$ cat config.mk
export PLATFORM = asap7
export DESIGN_NAME = lane_deskew
export DESIGN_NICKNAME = d
export VERILOG_FILES = /design/src/rtl/mipi_pkg.sv /design/src/rtl/lane_delay_line.sv /design/src/rtl/lane_deskew.sv
export SDC_FILE = /design/constraint.sdc
export NUM_CORES = 1
export LEC_CHECK = 0
export BUFFER_PORTS_ARGS = -buffer_cell BUFx2_ASAP7_75t_R
export CAP_MARGIN = 5
export CORE_MARGIN = 2
export CORE_UTILIZATION = 60
export CORNER = BC
export CTS_BUF_LIST = BUFx4_ASAP7_75t_R
export CTS_CLUSTER_SIZE = 14
export DETAILED_ROUTE_END_ITERATION = 10
export PLACE_DENSITY = 0.92
export RECOVER_POWER = 25
export SYNTH_ARGS = -nofsm -noshare
export SYNTH_HDL_FRONTEND = slang
export SYNTH_SLANG_ARGS = --single-unit
$ cat constraint.sdc
# times in ps, capacitances in fF
create_clock -name clk -period 340 [get_ports clk]
set_input_delay 34 -clock clk [delete_from_list [all_inputs] [get_ports clk]]
set_output_delay 34 -clock clk [all_outputs]
set_load 0.5 [all_outputs]
$ cat src/rtl/mipi_pkg.sv
// Shared definitions for the MIPI lane deskew block.
package mipi_pkg;

  typedef enum logic [1:0] {
    ST_IDLE   = 2'd0,
    ST_ALIGN  = 2'd1,
    ST_LOCKED = 2'd2,
    ST_FLUSH  = 2'd3
  } state_t;

  // Width of one per-lane offset field.
  localparam int unsigned OFFSET_W = 3;

  // Largest supported arrival spread, in byte-clock cycles.
  localparam int unsigned MAX_SKEW_LIMIT = 7;

endpackage

$ cat src/rtl/lane_delay_line.sv
// Per-lane byte delay line with a selectable tap.
// Tap 0 is the live input and tap k is the input from k cycles ago, so
// DEPTH = MAX_SKEW+1 taps cover every legal offset.
module lane_delay_line
  import mipi_pkg::*;
#(
  parameter int unsigned DEPTH = 4
) (
  input  logic                clk,
  input  logic                resetn,
  input  logic [7:0]          i_data,
  input  logic [OFFSET_W-1:0] i_tap,
  output logic [7:0]          o_data
);

  logic [7:0] w_taps [DEPTH];

  assign w_taps[0] = i_data;

  if (DEPTH > 1) begin : g_sr
    logic [7:0] r_sr [DEPTH-1];

    // Shift register holding the previous DEPTH-1 input bytes.
    always_ff @(posedge clk) begin
      if (!resetn) begin
        for (int unsigned k = 0; k < DEPTH - 1; k++) begin
          r_sr[k] <= '0;
        end
      end else begin
        r_sr[0] <= i_data;
        for (int unsigned k = 1; k < DEPTH - 1; k++) begin
          r_sr[k] <= r_sr[k-1];
        end
      end
    end

    for (genvar t = 1; t < DEPTH; t++) begin : g_tap
      assign w_taps[t] = r_sr[t-1];
    end
  end

  // Tap select; an out-of-range tap yields zero.
  always_comb begin
    o_data = '0;
    for (int unsigned k = 0; k < DEPTH; k++) begin
      if (i_tap == OFFSET_W'(k)) begin
        o_data = w_taps[k];
      end
    end
  end

endmodule

$ cat src/rtl/lane_deskew.sv
// Multi-lane first-byte deskew: measures per-lane arrival spread at burst
// start, locks per-lane delays, and emits aligned words until packet_done.
module lane_deskew
  import mipi_pkg::*;
#(
  parameter int unsigned NUM_LANES = 2,
  parameter int unsigned MAX_SKEW  = 3
) (
  input  logic                          clk,
  input  logic                          resetn,
  input  logic [8*NUM_LANES-1:0]        lane_byte_data,
  input  logic [NUM_LANES-1:0]          lane_byte_vld,
  input  logic                          packet_done,
  output logic [8*NUM_LANES-1:0]        word_data,
  output logic                          word_vld,
  output logic                          invalid_start,
  output logic [OFFSET_W*NUM_LANES-1:0] lane_offset
);

  localparam int unsigned     CNT_W    = OFFSET_W + 1;
  localparam logic [CNT_W-1:0] SKEW_MAX = CNT_W'(MAX_SKEW);

  state_t                        r_state;
  logic [CNT_W-1:0]              r_cnt;
  logic [NUM_LANES-1:0]          r_arrived;
  logic [OFFSET_W*NUM_LANES-1:0] r_arr_cnt;
  logic [OFFSET_W*NUM_LANES-1:0] r_offset;
  logic                          r_word_vld;
  logic                          r_invalid;
  logic [8*NUM_LANES-1:0]        r_word;

  logic                          w_in_align;
  logic [CNT_W-1:0]              w_cnt_now;
  logic [NUM_LANES-1:0]          w_prev_arr;
  logic [NUM_LANES-1:0]          w_arr_now;
  logic                          w_lock;
  logic                          w_fail;
  logic [OFFSET_W*NUM_LANES-1:0] w_arr_cnt;
  logic [OFFSET_W*NUM_LANES-1:0] w_new_off;
  logic [OFFSET_W*NUM_LANES-1:0] w_tap;
  logic [8*NUM_LANES-1:0]        w_lane_out;

  // Arrival bookkeeping for the current edge. The lock offsets are steered
  // to the delay lines combinationally so the first aligned word is
  // registered on the same edge that samples the last lane.
  always_comb begin
    w_in_align = ((r_state == ST_IDLE) && (|lane_byte_vld)) || (r_state == ST_ALIGN);
    w_cnt_now  = (r_state == ST_ALIGN) ? (r_cnt + CNT_W'(1)) : '0;
    w_prev_arr = (r_state == ST_ALIGN) ? r_arrived : '0;
    w_arr_now  = w_prev_arr | lane_byte_vld;
    w_lock     = w_in_align && (&w_arr_now) && (w_cnt_now <= SKEW_MAX);
    w_fail     = (r_state == ST_ALIGN) && (w_cnt_now > SKEW_MAX);
    w_arr_cnt  = '0;
    w_new_off  = '0;
    for (int unsigned i = 0; i < NUM_LANES; i++) begin
      w_arr_cnt[i*OFFSET_W +: OFFSET_W] = w_prev_arr[i] ? r_arr_cnt[i*OFFSET_W +: OFFSET_W]
                                                        : w_cnt_now[OFFSET_W-1:0];
      w_new_off[i*OFFSET_W +: OFFSET_W] = w_cnt_now[OFFSET_W-1:0]
                                          - w_arr_cnt[i*OFFSET_W +: OFFSET_W];
    end
    w_tap = w_lock ? w_new_off : r_offset;
  end

  // Burst FSM with registered status outputs.
  always_ff @(posedge clk) begin
    if (!resetn) begin
      r_state    <= ST_IDLE;
      r_cnt      <= '0;
      r_arrived  <= '0;
      r_arr_cnt  <= '0;
      r_offset   <= '0;
      r_word_vld <= 1'b0;
      r_invalid  <= 1'b0;
    end else begin
      r_invalid <= 1'b0;
      case (r_state)
        ST_IDLE, ST_ALIGN: begin
          if (w_in_align) begin
            r_cnt     <= w_cnt_now;
            r_arrived <= w_arr_now;
            r_arr_cnt <= w_arr_cnt;
            if (w_lock) begin
              r_offset <= w_new_off;
              if (packet_done) begin
                r_state    <= ST_FLUSH;
                r_word_vld <= 1'b0;
              end else begin
                r_state    <= ST_LOCKED;
                r_word_vld <= 1'b1;
              end
            end else if (w_fail) begin
              r_invalid <= 1'b1;
              r_state   <= ST_FLUSH;
            end else begin
              r_state <= ST_ALIGN;
            end
          end
        end
        ST_LOCKED: begin
          if (packet_done) begin
            r_word_vld <= 1'b0;
            r_state    <= ST_FLUSH;
          end
        end
        ST_FLUSH: begin
          if (lane_byte_vld == '0) begin
            r_state <= ST_IDLE;
          end
        end
        default: r_state <= ST_IDLE;
      endcase
    end
  end

  for (genvar g = 0; g < NUM_LANES; g++) begin : g_lane
    lane_delay_line #(
      .DEPTH(MAX_SKEW + 1)
    ) u_dl (
      .clk   (clk),
      .resetn(resetn),
      .i_data(lane_byte_data[g*8 +: 8]),
      .i_tap (w_tap[g*OFFSET_W +: OFFSET_W]),
      .o_data(w_lane_out[g*8 +: 8])
    );
  end

  // Aligned word register, refreshed every cycle.
  always_ff @(posedge clk) begin
    if (!resetn) begin
      r_word <= '0;
    end else begin
      r_word <= w_lane_out;
    end
  end

  assign word_data     = r_word;
  assign word_vld      = r_word_vld;
  assign invalid_start = r_invalid;
  assign lane_offset   = r_offset;

endmodule

=== After elaboration in Yosys (flattened, before gate mapping) ===
Memories as Yosys holds them, arrays and structs flattened.
Index checks and enable logic that the tools add are counted.

* Add/subtract/negate cells: 3
* Multiply operators: 0
* Div/mod/pow operators: 0
* $lt $le $gt $ge: 2
* Equality and inequality tests: 13
* Shifts and indexed selects: 0
* Multiplexer cells: 34
* Bitwise gates (word level): 10
* Reductions and logical operators: 17

{| class="wikitable"
|+ Operators with widths
! operator !! number
|-
| $mux W8 || 14
|-
| $eq A3 B2 Y1 const B || 4
|-
| $mux W2 || 6
|-
| $mux W1 || 8
|-
| $ne A2 B2 Y1 const B || 4
|-
| $eq A3 B1 Y1 const B || 2
|-
| $logic_not A3 Y1 || 2
|-
| $mux W3 || 2
|-
| $mux W6 || 1
|-
| $or A1 B1 Y1 || 6
|-
| $pmux W2 S3 || 1
|-
| $sub A3 B3 Y3 || 2
|-
| $add A4 B1 Y4 const B || 1
|-
| $eq A2 B2 Y1 const B || 2
|-
| $gt A4 B2 Y1 const B || 1
|-
| $le A4 B2 Y1 const B || 1
|-
| $logic_and A1 B1 Y1 || 4
|-
| $logic_not A2 Y1 || 2
|-
| $mux W4 || 1
|-
| $reduce_and A2 Y1 || 2
|-
| $reduce_and A4 Y1 || 1
|-
| $reduce_or A2 Y1 || 2
|-
| $reduce_or A4 Y1 || 1
|-
| $not A1 Y1 || 3
|-
| other kinds (6) || 6
|}

* Bits in registers: 38
* Latch bits: 0
* Memory bits (writable): 48
* Bits in read-only memories: 0
* Bits of input ports: 21
* Output and inout port bits: 24
* Memories: 2

{| class="wikitable"
|+ Memories
! name !! words !! width !! read ports !! clocked after memory_dff !! wr ports !! line !! RTL
|-
| g_lane[0].u_dl.g_sr.r_sr || 3 || 8 || 3 || 0 || 3 || lane_delay_line.sv:21 || <nowiki>logic [7:0] r_sr [DEPTH-1];</nowiki>
|-
| g_lane[1].u_dl.g_sr.r_sr || 3 || 8 || 3 || 0 || 3 || lane_delay_line.sv:21 ||
|}

=== Longest topological paths before layout ===
Gate-level depths: netlist (run 1).

* Depth in word-level cells: 12
* Gate-level depth with buffers: 13

=== By module ===
A second synthesis (run 1) with hierarchy kept.

* Cells, all modules: 432
* Area total of the unflattened synthesis: 55.812 sq um

{| class="wikitable"
|+ Modules (own cells, without submodules)
! module !! times used !! cells an instance !! area each (sq um) !! seq. area each (sq um)
|-
| lane_deskew || 1 || 205 || 26.025 || 11.081
|-
| lane_delay_line (g_lane[0].u_dl) || 1 || 113 || 15.294 || 6.998
|-
| lane_delay_line (g_lane[1].u_dl) || 1 || 114 || 14.493 || 6.998
|}

=== Worst setup path before layout (run 1) ===
OpenSTA, ideal clock, no wires.

* Path type: reg2reg
* From: register r_state[0]
* To: register r_word[3], in the netlist word_data[3]
* Library setup time: 10.0 ps
* Arrival: 296.4 ps
* Setup slack: 33.6 ps
* Cell stages (with the launch flop): 13
* Buffers on the path: 1
* Path through: DFFHQNx1 > INVx1 > AND2x2 > BUFx2 > NAND2x1 > FAx1 > INVx1 > AO21x1 > AO211x2 > OA21x2 > OA211x2 > AO22x1 > AO222x2

* Longest elaborated chain between the ends: 12

{| class="wikitable"
|+ RTL lines
! what !! line !! RTL
|-
| from (decl) || lane_deskew.sv:23 || <nowiki>state_t r_state;</nowiki>
|-
| from (signal assigned) || lane_deskew.sv:67 || <nowiki>r_state <= ST_IDLE;</nowiki>
|-
| from (signal assigned) || lane_deskew.sv:85 || <nowiki>r_state <= ST_FLUSH;</nowiki>
|-
| from (signal assigned) || lane_deskew.sv:88 || <nowiki>r_state <= ST_LOCKED;</nowiki>
|-
| branches (longest 6 deep; another with $sub A3 B3 Y3) || -- ||
|-
| $mux W6 (*) || -- ||
|-
| $logic_not A3 Y1 || lane_delay_line.sv:46 || <nowiki>if (i_tap == OFFSET_W'(k)) begin</nowiki>
|-
| $mux W8 (3 in a row) || lane_delay_line.sv:46 ||
|-
| $mux W8 (*) || lane_delay_line.sv:46 ||
|-
| to (signal assigned) || lane_deskew.sv:132 || <nowiki>r_word <= w_lane_out;</nowiki>
|-
| to (decl) || lane_deskew.sv:30 || <nowiki>logic [8*NUM_LANES-1:0] r_word;</nowiki>
|}

Every way passes the cells marked *.
A chain may end at the register's enable or synchronous reset.

=== Final worst setup path (run 1) ===
* From: register r_state[0]
* To: register r_word[15], in the netlist word_data[15]

The elaborated chain is that of the path after synthesis.

==> metrics.md, run 1 <==
| Metric | Value |
|---|---|
| Most common cell after layout, fill and taps aside | `DFFHQNx1` |
| Pint | `between 500 and 600 µW` |
| Period utilisation layout | `~97%` |
| CTS buffer count | `9` |
| Yosys warns | `3` |
| Max cap viols | `0` |
| Number of global-route vias before repair | `roughly 3100` |
| Synthesized cell area | `52.1 µm²` |
| Most frequent cells in the layout | `DFFHQNx1, INVx1, BUFx2` |
| Wire length on M3 | `434 µm` |
| Hold Path Cell Cnt | `2` |
| Final wirelength | `about 880 µm` |
| Hold EP | `r_state[0]$_SDFFE_PN0P_` |
| Leak Pwr | `about 35 nW` |
| Initial Util | `a little over three fifths` |
| Switch share | `29.2%` |
| Share of cells above drive strength 1 | `42.2%` |
| Post-Syn Instances | `376` |
| Root Buffer | `BUFx4` |
| Final std cells w/o fill | `504` |
| Total negative slack | `0 ps` |
| RSZ-0062 raised after global routing | `no` |
| Critical path startpoint category | `flip-flop` |
| # rows | `33` |
| Worst-path clk slew | `20 ps` |
| Flop2flop setup slack | `between 10 and 15 ps` |
| Final #Nets | `between 400 and 500` |
| Area Growth Syn to Fin | `12.8%` |
| Post-synth cell types | `32` |
| Placed instance count | `473` |
| First-pass GRT wire length | `1450 µm` |
| Worst-margin pin slew | `164 ps` |
| Worst Path Max Fanout | `13` |
| Total power | `a little over 800 µW` |
| Flops & latches, synth | `86` |
| Path type of the worst min-delay path | `primary input to flip-flop` |
| Final setup fails | `0` |
| Post-route ant nets | `0` |
| Hold path start | `packet_done` |
| Total GRT Usage | `6.10%` |
| DP Worst Slack | `14.5 ps` |
| Final Hold Fails | `0` |
| TritonCTS clock tree | `done` |
| Clock buffer depth | `2` |
| Vias | `3323` |
| Sequential-to-total area share from yosys stat | `about half` |
| Post-synth top area share | `between 40% and 50%` |
| Ant diodes | `0` |
| Comb pwr share | `20.9%` |
| Data arrival, critical path | `between 300 and 400 ps` |
| Detailed Place HPWL | `approximately 640 µm` |
| Crit. End Element | `flip-flop` |
| Max Fclk | `between 3000 and 4000 MHz` |
| Crit Path Category | `flip-flop to flip-flop` |
| CTS Sinks | `86` |
| Yosys top cell by area | `DFFHQNx1` |
| Mapped Nets | `between 300 and 400` |
| Vias per inst | `~6.6` |
| R2R depth | `11` |
| Wirelength per Cell | `around 1.7 µm` |
| Post-synth top flop | `DFFHQNx1` |
| Worst Skew | `3.50 ps` |
| Syn avg cell area | `~0.14 µm²` |
| Final Util | `a little under three quarters` |
| M2 wire length | `approximately 320 µm` |
| Clock power frac | `between 20 and 30%` |
| Peak VDD IR | `around 3.8 mV` |
| Crit path time final | `~330 ps` |
| Asr flop ratio synth | `0%` |
| Die Ht | `roughly 13 µm` |
| Routed wl M4 | `85 µm` |
| IO Count | `45` |
| Die Area | `about 180 µm²` |
| Slew headroom | `48.8%` |
| Overflow after GRT | `0` |
| PwrDens | `between 10000 and 15000 nW/µm²` |
| Largest net degree at the start of global routing | `65` |
| Slew Limit Fails | `0` |
| Seq pwr share | `a little over half` |
| Worst-skew pair later-pin latency | `between 40 and 50 ps` |
| Number of detailed-route iterations in the first pass | `4` |
| Initial drt markers | `123` |
| Placer Congestion | `between 0.5 and 0.6` |
| P_sw | `approximately 240 µW` |
| Top cells by area, synth | `DFFHQNx1, AND2x2, INVx1` |
| Reg2reg start | `r_state[0]$_SDFFE_PN0P_` |
| Outcome | `completed` |
| # DRC | `0` |
| Uppermost routed layer | `M5` |
| Post-CTS setup buffers | `0` |
| FF-to-FF End | `word_data[15]$_SDFF_PN0_` |
| Htree depth | `3` |
| Critical path data required time | `~390 ps` |
| Core area | `82.3 µm²` |
| Die W | `around 13 µm` |
| Worst Slack Setup Final | `between 10 and 15 ps` |
| Port bufs | `44` |
registers in the layout, summed over array words and instances, names as in the netlist:
| name | cells |
|---|---|
| r_cnt | 4 |
| r_arr_cnt | 6 |
| lane_offset | 6 |
| r_state | 2 |
| r_arrived | 2 |
| word_vld | 1 |
| word_data | 16 |
| invalid_start | 1 |
| g_lane.u_dl.g_sr.r_sr | 48 |
logic make-up (layout without fill, tap and decap cells):
logic type | count (synthesis) | after routing | share of synthesized area, %
flops | 86 | 86 | 48.2
fa+ha+maj | 2 | 2 | 0.784
xor+xnor | 8 | 8 | 2.46
simple gates | 112 | 112 | 19.4
buf+inv | 84 | 146 | 8.74
compound gates | 84 | 84 | 20.4
power by group through the flow:
| stage | Combinational, mW | Sequential [mW] | Clock [mW] |
|---|---|---|---|
| finish | 0.170 | 0.426 | 0.218 |
| global route | 0.178 | 0.427 | 0.231 |
| CTS | 0.170 | 0.426 | 0.220 |
| detailed placement | 0.166 | 0.440 | 0 |
| global placement | 0.164 | 0.440 | 0 |
| floorplan | 0.138 | 0.437 | 0 |
repair_timing:
action                    CTS  global route
gates resized for setup     0             0
hold endpoints to repair   16             0
hold buffers               16             0
per-stage QoR:
step | hold slack (ps) | instance area [µm²]
after floorplan | 33.8 | 52.1
after global placement | 34.4 | 56.1
after detailed placement | 34.5 | 56.1
after CTS | 2.48 | 58.8
after global routing | 1.00 | 58.7
final | 3.39 | 58.7
Yosys cell counts (2+ instances only):
cell / count
NOR2x1: 26
NOR3x1: 2
AO222x2: 14
BUFx2: 13
AO32x1: 7
BUFx3: 2
XNOR2x2: 5
OR2x2: 4
AO22x2: 3
AND2x2: 47
OAI21x1: 5
AO21x1: 10
OR4x1: 5
BUFx6f: 3
DFFHQNx1: 86
NAND2x1: 10
AO22x1: 11
AND3x1: 7
OR3x1: 9
XOR2x2: 3
AO221x1: 2
FAx1: 2
AOI211x1: 2
OA21x2: 15
INVx1: 64
AOI21x1: 5
OA211x2: 9
layout make-up:
type / instances / area, µm²
Fill cell: 396 / 23.5
Multi-Input combinational cell: 206 / 22.4
Inverter: 65 / 2.87
Timing Repair Buffer: 66 / 4.93
Tap cell: 66 / 1.92
Sequential cell: 86 / 25.1
Clock inverter: 6 / 0.583
Clock buffer: 9 / 0.919
worst max-delay path, cell delays in order, from the launching register on:
cell	delay (ps)
DFFHQNx1	53
INVx1	22
AND2x2	35
NAND2x1	25
FAx1	44
INVx1	9
AO21x1	18
AOI211x1	15
AOI21x1	12
OA211x2	37
AO22x1	23
AO222x2	30
routing by layer:
layer / track usage [%] / up-vias
M1: - / 1357
M2: 12.8 / 1715
M3: 12.5 / 214
M4: 2.04 / 37
M5: 2.31 / 0
M6: 0 / 0
M7: 0 / -
worst max-delay path by stage:
| stage | start | end | slack, ps | cells after the start |
|---|---|---|---|---|
| floorplan | r_state[0]$_SDFFE_PN0P_ | word_data[3]$_SDFF_PN0_ | 34 | 12 |
| global placement | r_state[0]$_SDFFE_PN0P_ | word_data[15]$_SDFF_PN0_ | 22 | 11 |
| detailed placement | r_state[0]$_SDFFE_PN0P_ | word_data[15]$_SDFF_PN0_ | 14 | 11 |
| CTS | r_state[0]$_SDFFE_PN0P_ | word_data[15]$_SDFF_PN0_ | 15 | 11 |
| global route | r_state[0]$_SDFFE_PN0P_ | word_data[15]$_SDFF_PN0_ | 1 | 11 |
| finish | r_state[0]$_SDFFE_PN0P_ | word_data[15]$_SDFF_PN0_ | 11 | 11 |
Power figures use the tool's default switching activity.
==> inputs of run 2 (changes only) <==
- CELL_PAD_IN_SITES_DETAIL_PLACEMENT: not set -> 1
- CELL_PAD_IN_SITES_GLOBAL_PLACEMENT: not set -> 1
- CORE_UTILIZATION: 60 -> 48
==> run 2 against run 1 <==
Sequential share of layout area is essentially flat; clock power down 6%; cell area hardly changed; highest routed layer unchanged; hold slack better by 0.98 ps; critical path depth unchanged; largest power group unchanged; flip-flop and latch count unchanged; register-to-register slack improved by 14 ps; non-clock buffer count is the same; fmax rose by 4.5%.
==> metrics.md, run 2 (synthesis gave the netlist of run 1 again) <==
| Metric | Value |
|---|---|
| Outcome | `completed` |
| Resized Gates After CTS | `0 (unchanged)` |
| Critical path capture point | `word_data[3]$_SDFF_PN0_` |
| Slew headroom | `42.4% (-6.4 points)` |
| FF-to-FF End | `word_data[3]$_SDFF_PN0_` |
| Crit. End Element | `flip-flop` |
| Htree depth | `3 (unchanged)` |
| Crit path time final | `314 ps (-14.3 ps)` |
| Final #Nets | `457 (unchanged)` |
| Seq pwr share | `53.1% (+0.8 points)` |
| Vias per inst | `6.51 (-1.2%)` |
| Placer Congestion | `0.527 (-3.8%)` |
| Critical path data required time | `386 ps (about the same)` |
| Slowest stage cell, crit path | `DFFHQNx1` |
| Worst path max stage delay | `50 ps (-3 ps)` |
| Reg2reg start | `r_state[1]$_SDFFE_PN0P_` |
| Total negative slack | `0 ps (unchanged)` |
| Reg with most FFs | `g_lane.u_dl.g_sr.r_sr` |
| Critical Path Start | `r_state[1]$_SDFFE_PN0P_` |
| Worst-margin pin slew | `184 ps (+20.6 ps)` |
| Final wirelength | `974 µm (+11%)` |
| Max Fclk | `3180 MHz (+4.5%)` |
| Hold_buf cts | `16 (unchanged)` |
| CTS buffer count | `9 (unchanged)` |
| Clock power frac | `25.4% (-1.4 points)` |
| Final Hold Fails | `0 (unchanged)` |
| Cell Chain, Critical Path | `INVx3 -> OR3x1 -> OR3x1 -> FAx1 -> INVx1 -> AO21x1 -> AO211x2 -> OAI21x1 -> OA211x2 -> AO22x1 -> AO222x2` |
| Largest net degree at the start of global routing | `65 (unchanged)` |
| Pint | `577 µW (about the same)` |
| Hold slack final | `4.37 ps (+0.983 ps)` |
| Vias | `3335 (+0.36%)` |
| CTS Sinks | `86 (unchanged)` |
| Path type of the worst min-delay path | `primary input to flip-flop` |
| Number of global-route vias before repair | `3371 (+7.9%)` |
| Share of cells above drive strength 1 | `42.2% (unchanged)` |
| Die Area | `208 µm² (+17%)` |
| Max cap viols | `0 (unchanged)` |
| Most frequent cells in the layout | `DFFHQNx1, INVx1, BUFx2` |
| IO Count | `45 (unchanged)` |
| Area Growth Syn to Fin | `12.9% (about the same)` |
| Initial Util | `50.5% (-13 points)` |
| Die W | `14.4 µm (+8.3%)` |
| Die Ht | `14.4 µm (+8.3%)` |
| Clock buffer depth | `2 (unchanged)` |
| Crit Path Category | `flip-flop to flip-flop` |
| Switch share | `28.0% (-1.2 points)` |
| Worst Path Max Fanout | `9 (-4)` |
| Leak Pwr | `34.7 nW (-0.65%)` |
| PwrDens | `13600 nW/µm² (-1.7%)` |
| Period utilisation layout | `92.5% (-4.2 points)` |
| Max reg flops | `48 (unchanged)` |
| Critical path's most frequent cell | `OR3x1` |
| P_sw | `224 µW (-5.7%)` |
| Wirelength per Cell | `1.90 µm (+9.2%)` |
| Overflow after GRT | `0 (unchanged)` |
| Worst-skew pair later-pin latency | `47 ps (about the same)` |
| Total GRT Usage | `5.85% (-0.26 points)` |
| First-pass GRT wire length | `1610 µm (+11%)` |
| Data arrival, critical path | `360 ps (-15 ps)` |
| Critical path startpoint category | `flip-flop` |
| Final setup fails | `0 (unchanged)` |
| Post-route ant nets | `0 (unchanged)` |
| # rows | `37 (+12%)` |
| Worst-path clk slew | `19 ps (about the same)` |
| Post-CTS setup buffers | `0 (unchanged)` |
| Port bufs | `44 (unchanged)` |
| # DRC | `0 (unchanged)` |
| Root Buffer | `BUFx4` |
| Final Util | `57.0% (-14 points)` |
| Worst Skew | `3.28 ps (-0.225 ps)` |
| Detailed Place HPWL | `720 µm (+12%)` |
| TritonCTS clock tree | `done` |
| Most common cell after layout, fill and taps aside | `DFFHQNx1` |
| RSZ-0062 raised after global routing | `no` |
| Core area | `103 µm² (+25%)` |
| Flop2flop setup slack | `26 ps (+14 ps)` |
| Initial drt markers | `82 (-33%)` |
| Ant diodes | `0 (unchanged)` |
| Number of detailed-route iterations in the first pass | `4 (unchanged)` |
| R2R depth | `11 (unchanged)` |
| Peak VDD IR | `5.18 mV (+37%)` |
| Comb pwr share | `21.4% (+0.5 points)` |
| Slew Limit Fails | `0 (unchanged)` |
-- run 2: area by class of cell --
cell class	count	area, µm²
Clock buffer	10	1.02
Clock inverter	5	0.335
Fill cell	734	44.3
Inverter	65	2.87
Multi-Input combinational cell	206	22.4
Sequential cell	86	25.1
Tap cell	74	2.16
Timing Repair Buffer	66	4.88
-- run 2: worst min-delay path by stage --
| stage | end | cells after the start | start | slack, ps |
|---|---|---|---|---|
| final | r_state[0]$_SDFFE_PN0P_ | 2 | packet_done | 4 |
| after global routing | r_state[0]$_SDFFE_PN0P_ | 2 | packet_done | 2 |
| after CTS | r_state[0]$_SDFFE_PN0P_ | 2 | packet_done | 3 |
| after detailed placement | g_lane[0].u_dl.g_sr.r_sr[0][15]$_SDFF_PN0_ | 1 | g_lane[0].u_dl.g_sr.r_sr[0][7]$_SDFF_PN0_ | 35 |
| after global placement | g_lane[1].u_dl.g_sr.r_sr[0][15]$_SDFF_PN0_ | 1 | g_lane[1].u_dl.g_sr.r_sr[0][7]$_SDFF_PN0_ | 35 |
| after floorplan | g_lane[0].u_dl.g_sr.r_sr[0][16]$_SDFF_PN0_ | 1 | g_lane[0].u_dl.g_sr.r_sr[0][8]$_SDFF_PN0_ | 34 |
-- run 2: through the flow --
step           instance area (µm²)  worst slack, ps  instances  total power, mW
2_1_floorplan                 52.1             33.6        376            0.575
3_3_place_gp                  56.3             30.9        481            0.604
3_5_place_dp                  56.3             24.5        481            0.608
4_1_cts                       58.8             27.9        512            0.804
5_1_grt                       58.8             15.0        512            0.823
6_report                      58.8             25.5        512            0.801
-- run 2: routing by layer --
metal  GRT usage, %  vias up  wire [µm]
M2             12.2     1814        389
M5             2.30        0         39
M7                0        -          0
M3             12.3      123        493
M6                0        0          0
M4             1.50       40         51
M1                -     1358          -
-- run 2: critical path, delay by kind of cell (launching register included) --
family                   cells  cell delay, ps
AO/OA/AOI/OAI                6             138
AND/OR/NAND/NOR              2              59
flip-flops                   1              50
adder cells (fa/ha/maj)      1              39
buffers and inverters        2              24
-- run 2: power groups by stage --
stage | clock network (mW) | registers [mW] | logic (mW)
2_1_floorplan | 0 | 0.437 | 0.138
3_3_place_gp | 0 | 0.439 | 0.165
3_5_place_dp | 0 | 0.440 | 0.168
4_1_cts | 0.206 | 0.426 | 0.172
5_1_grt | 0.216 | 0.426 | 0.181
6_report | 0.204 | 0.426 | 0.172
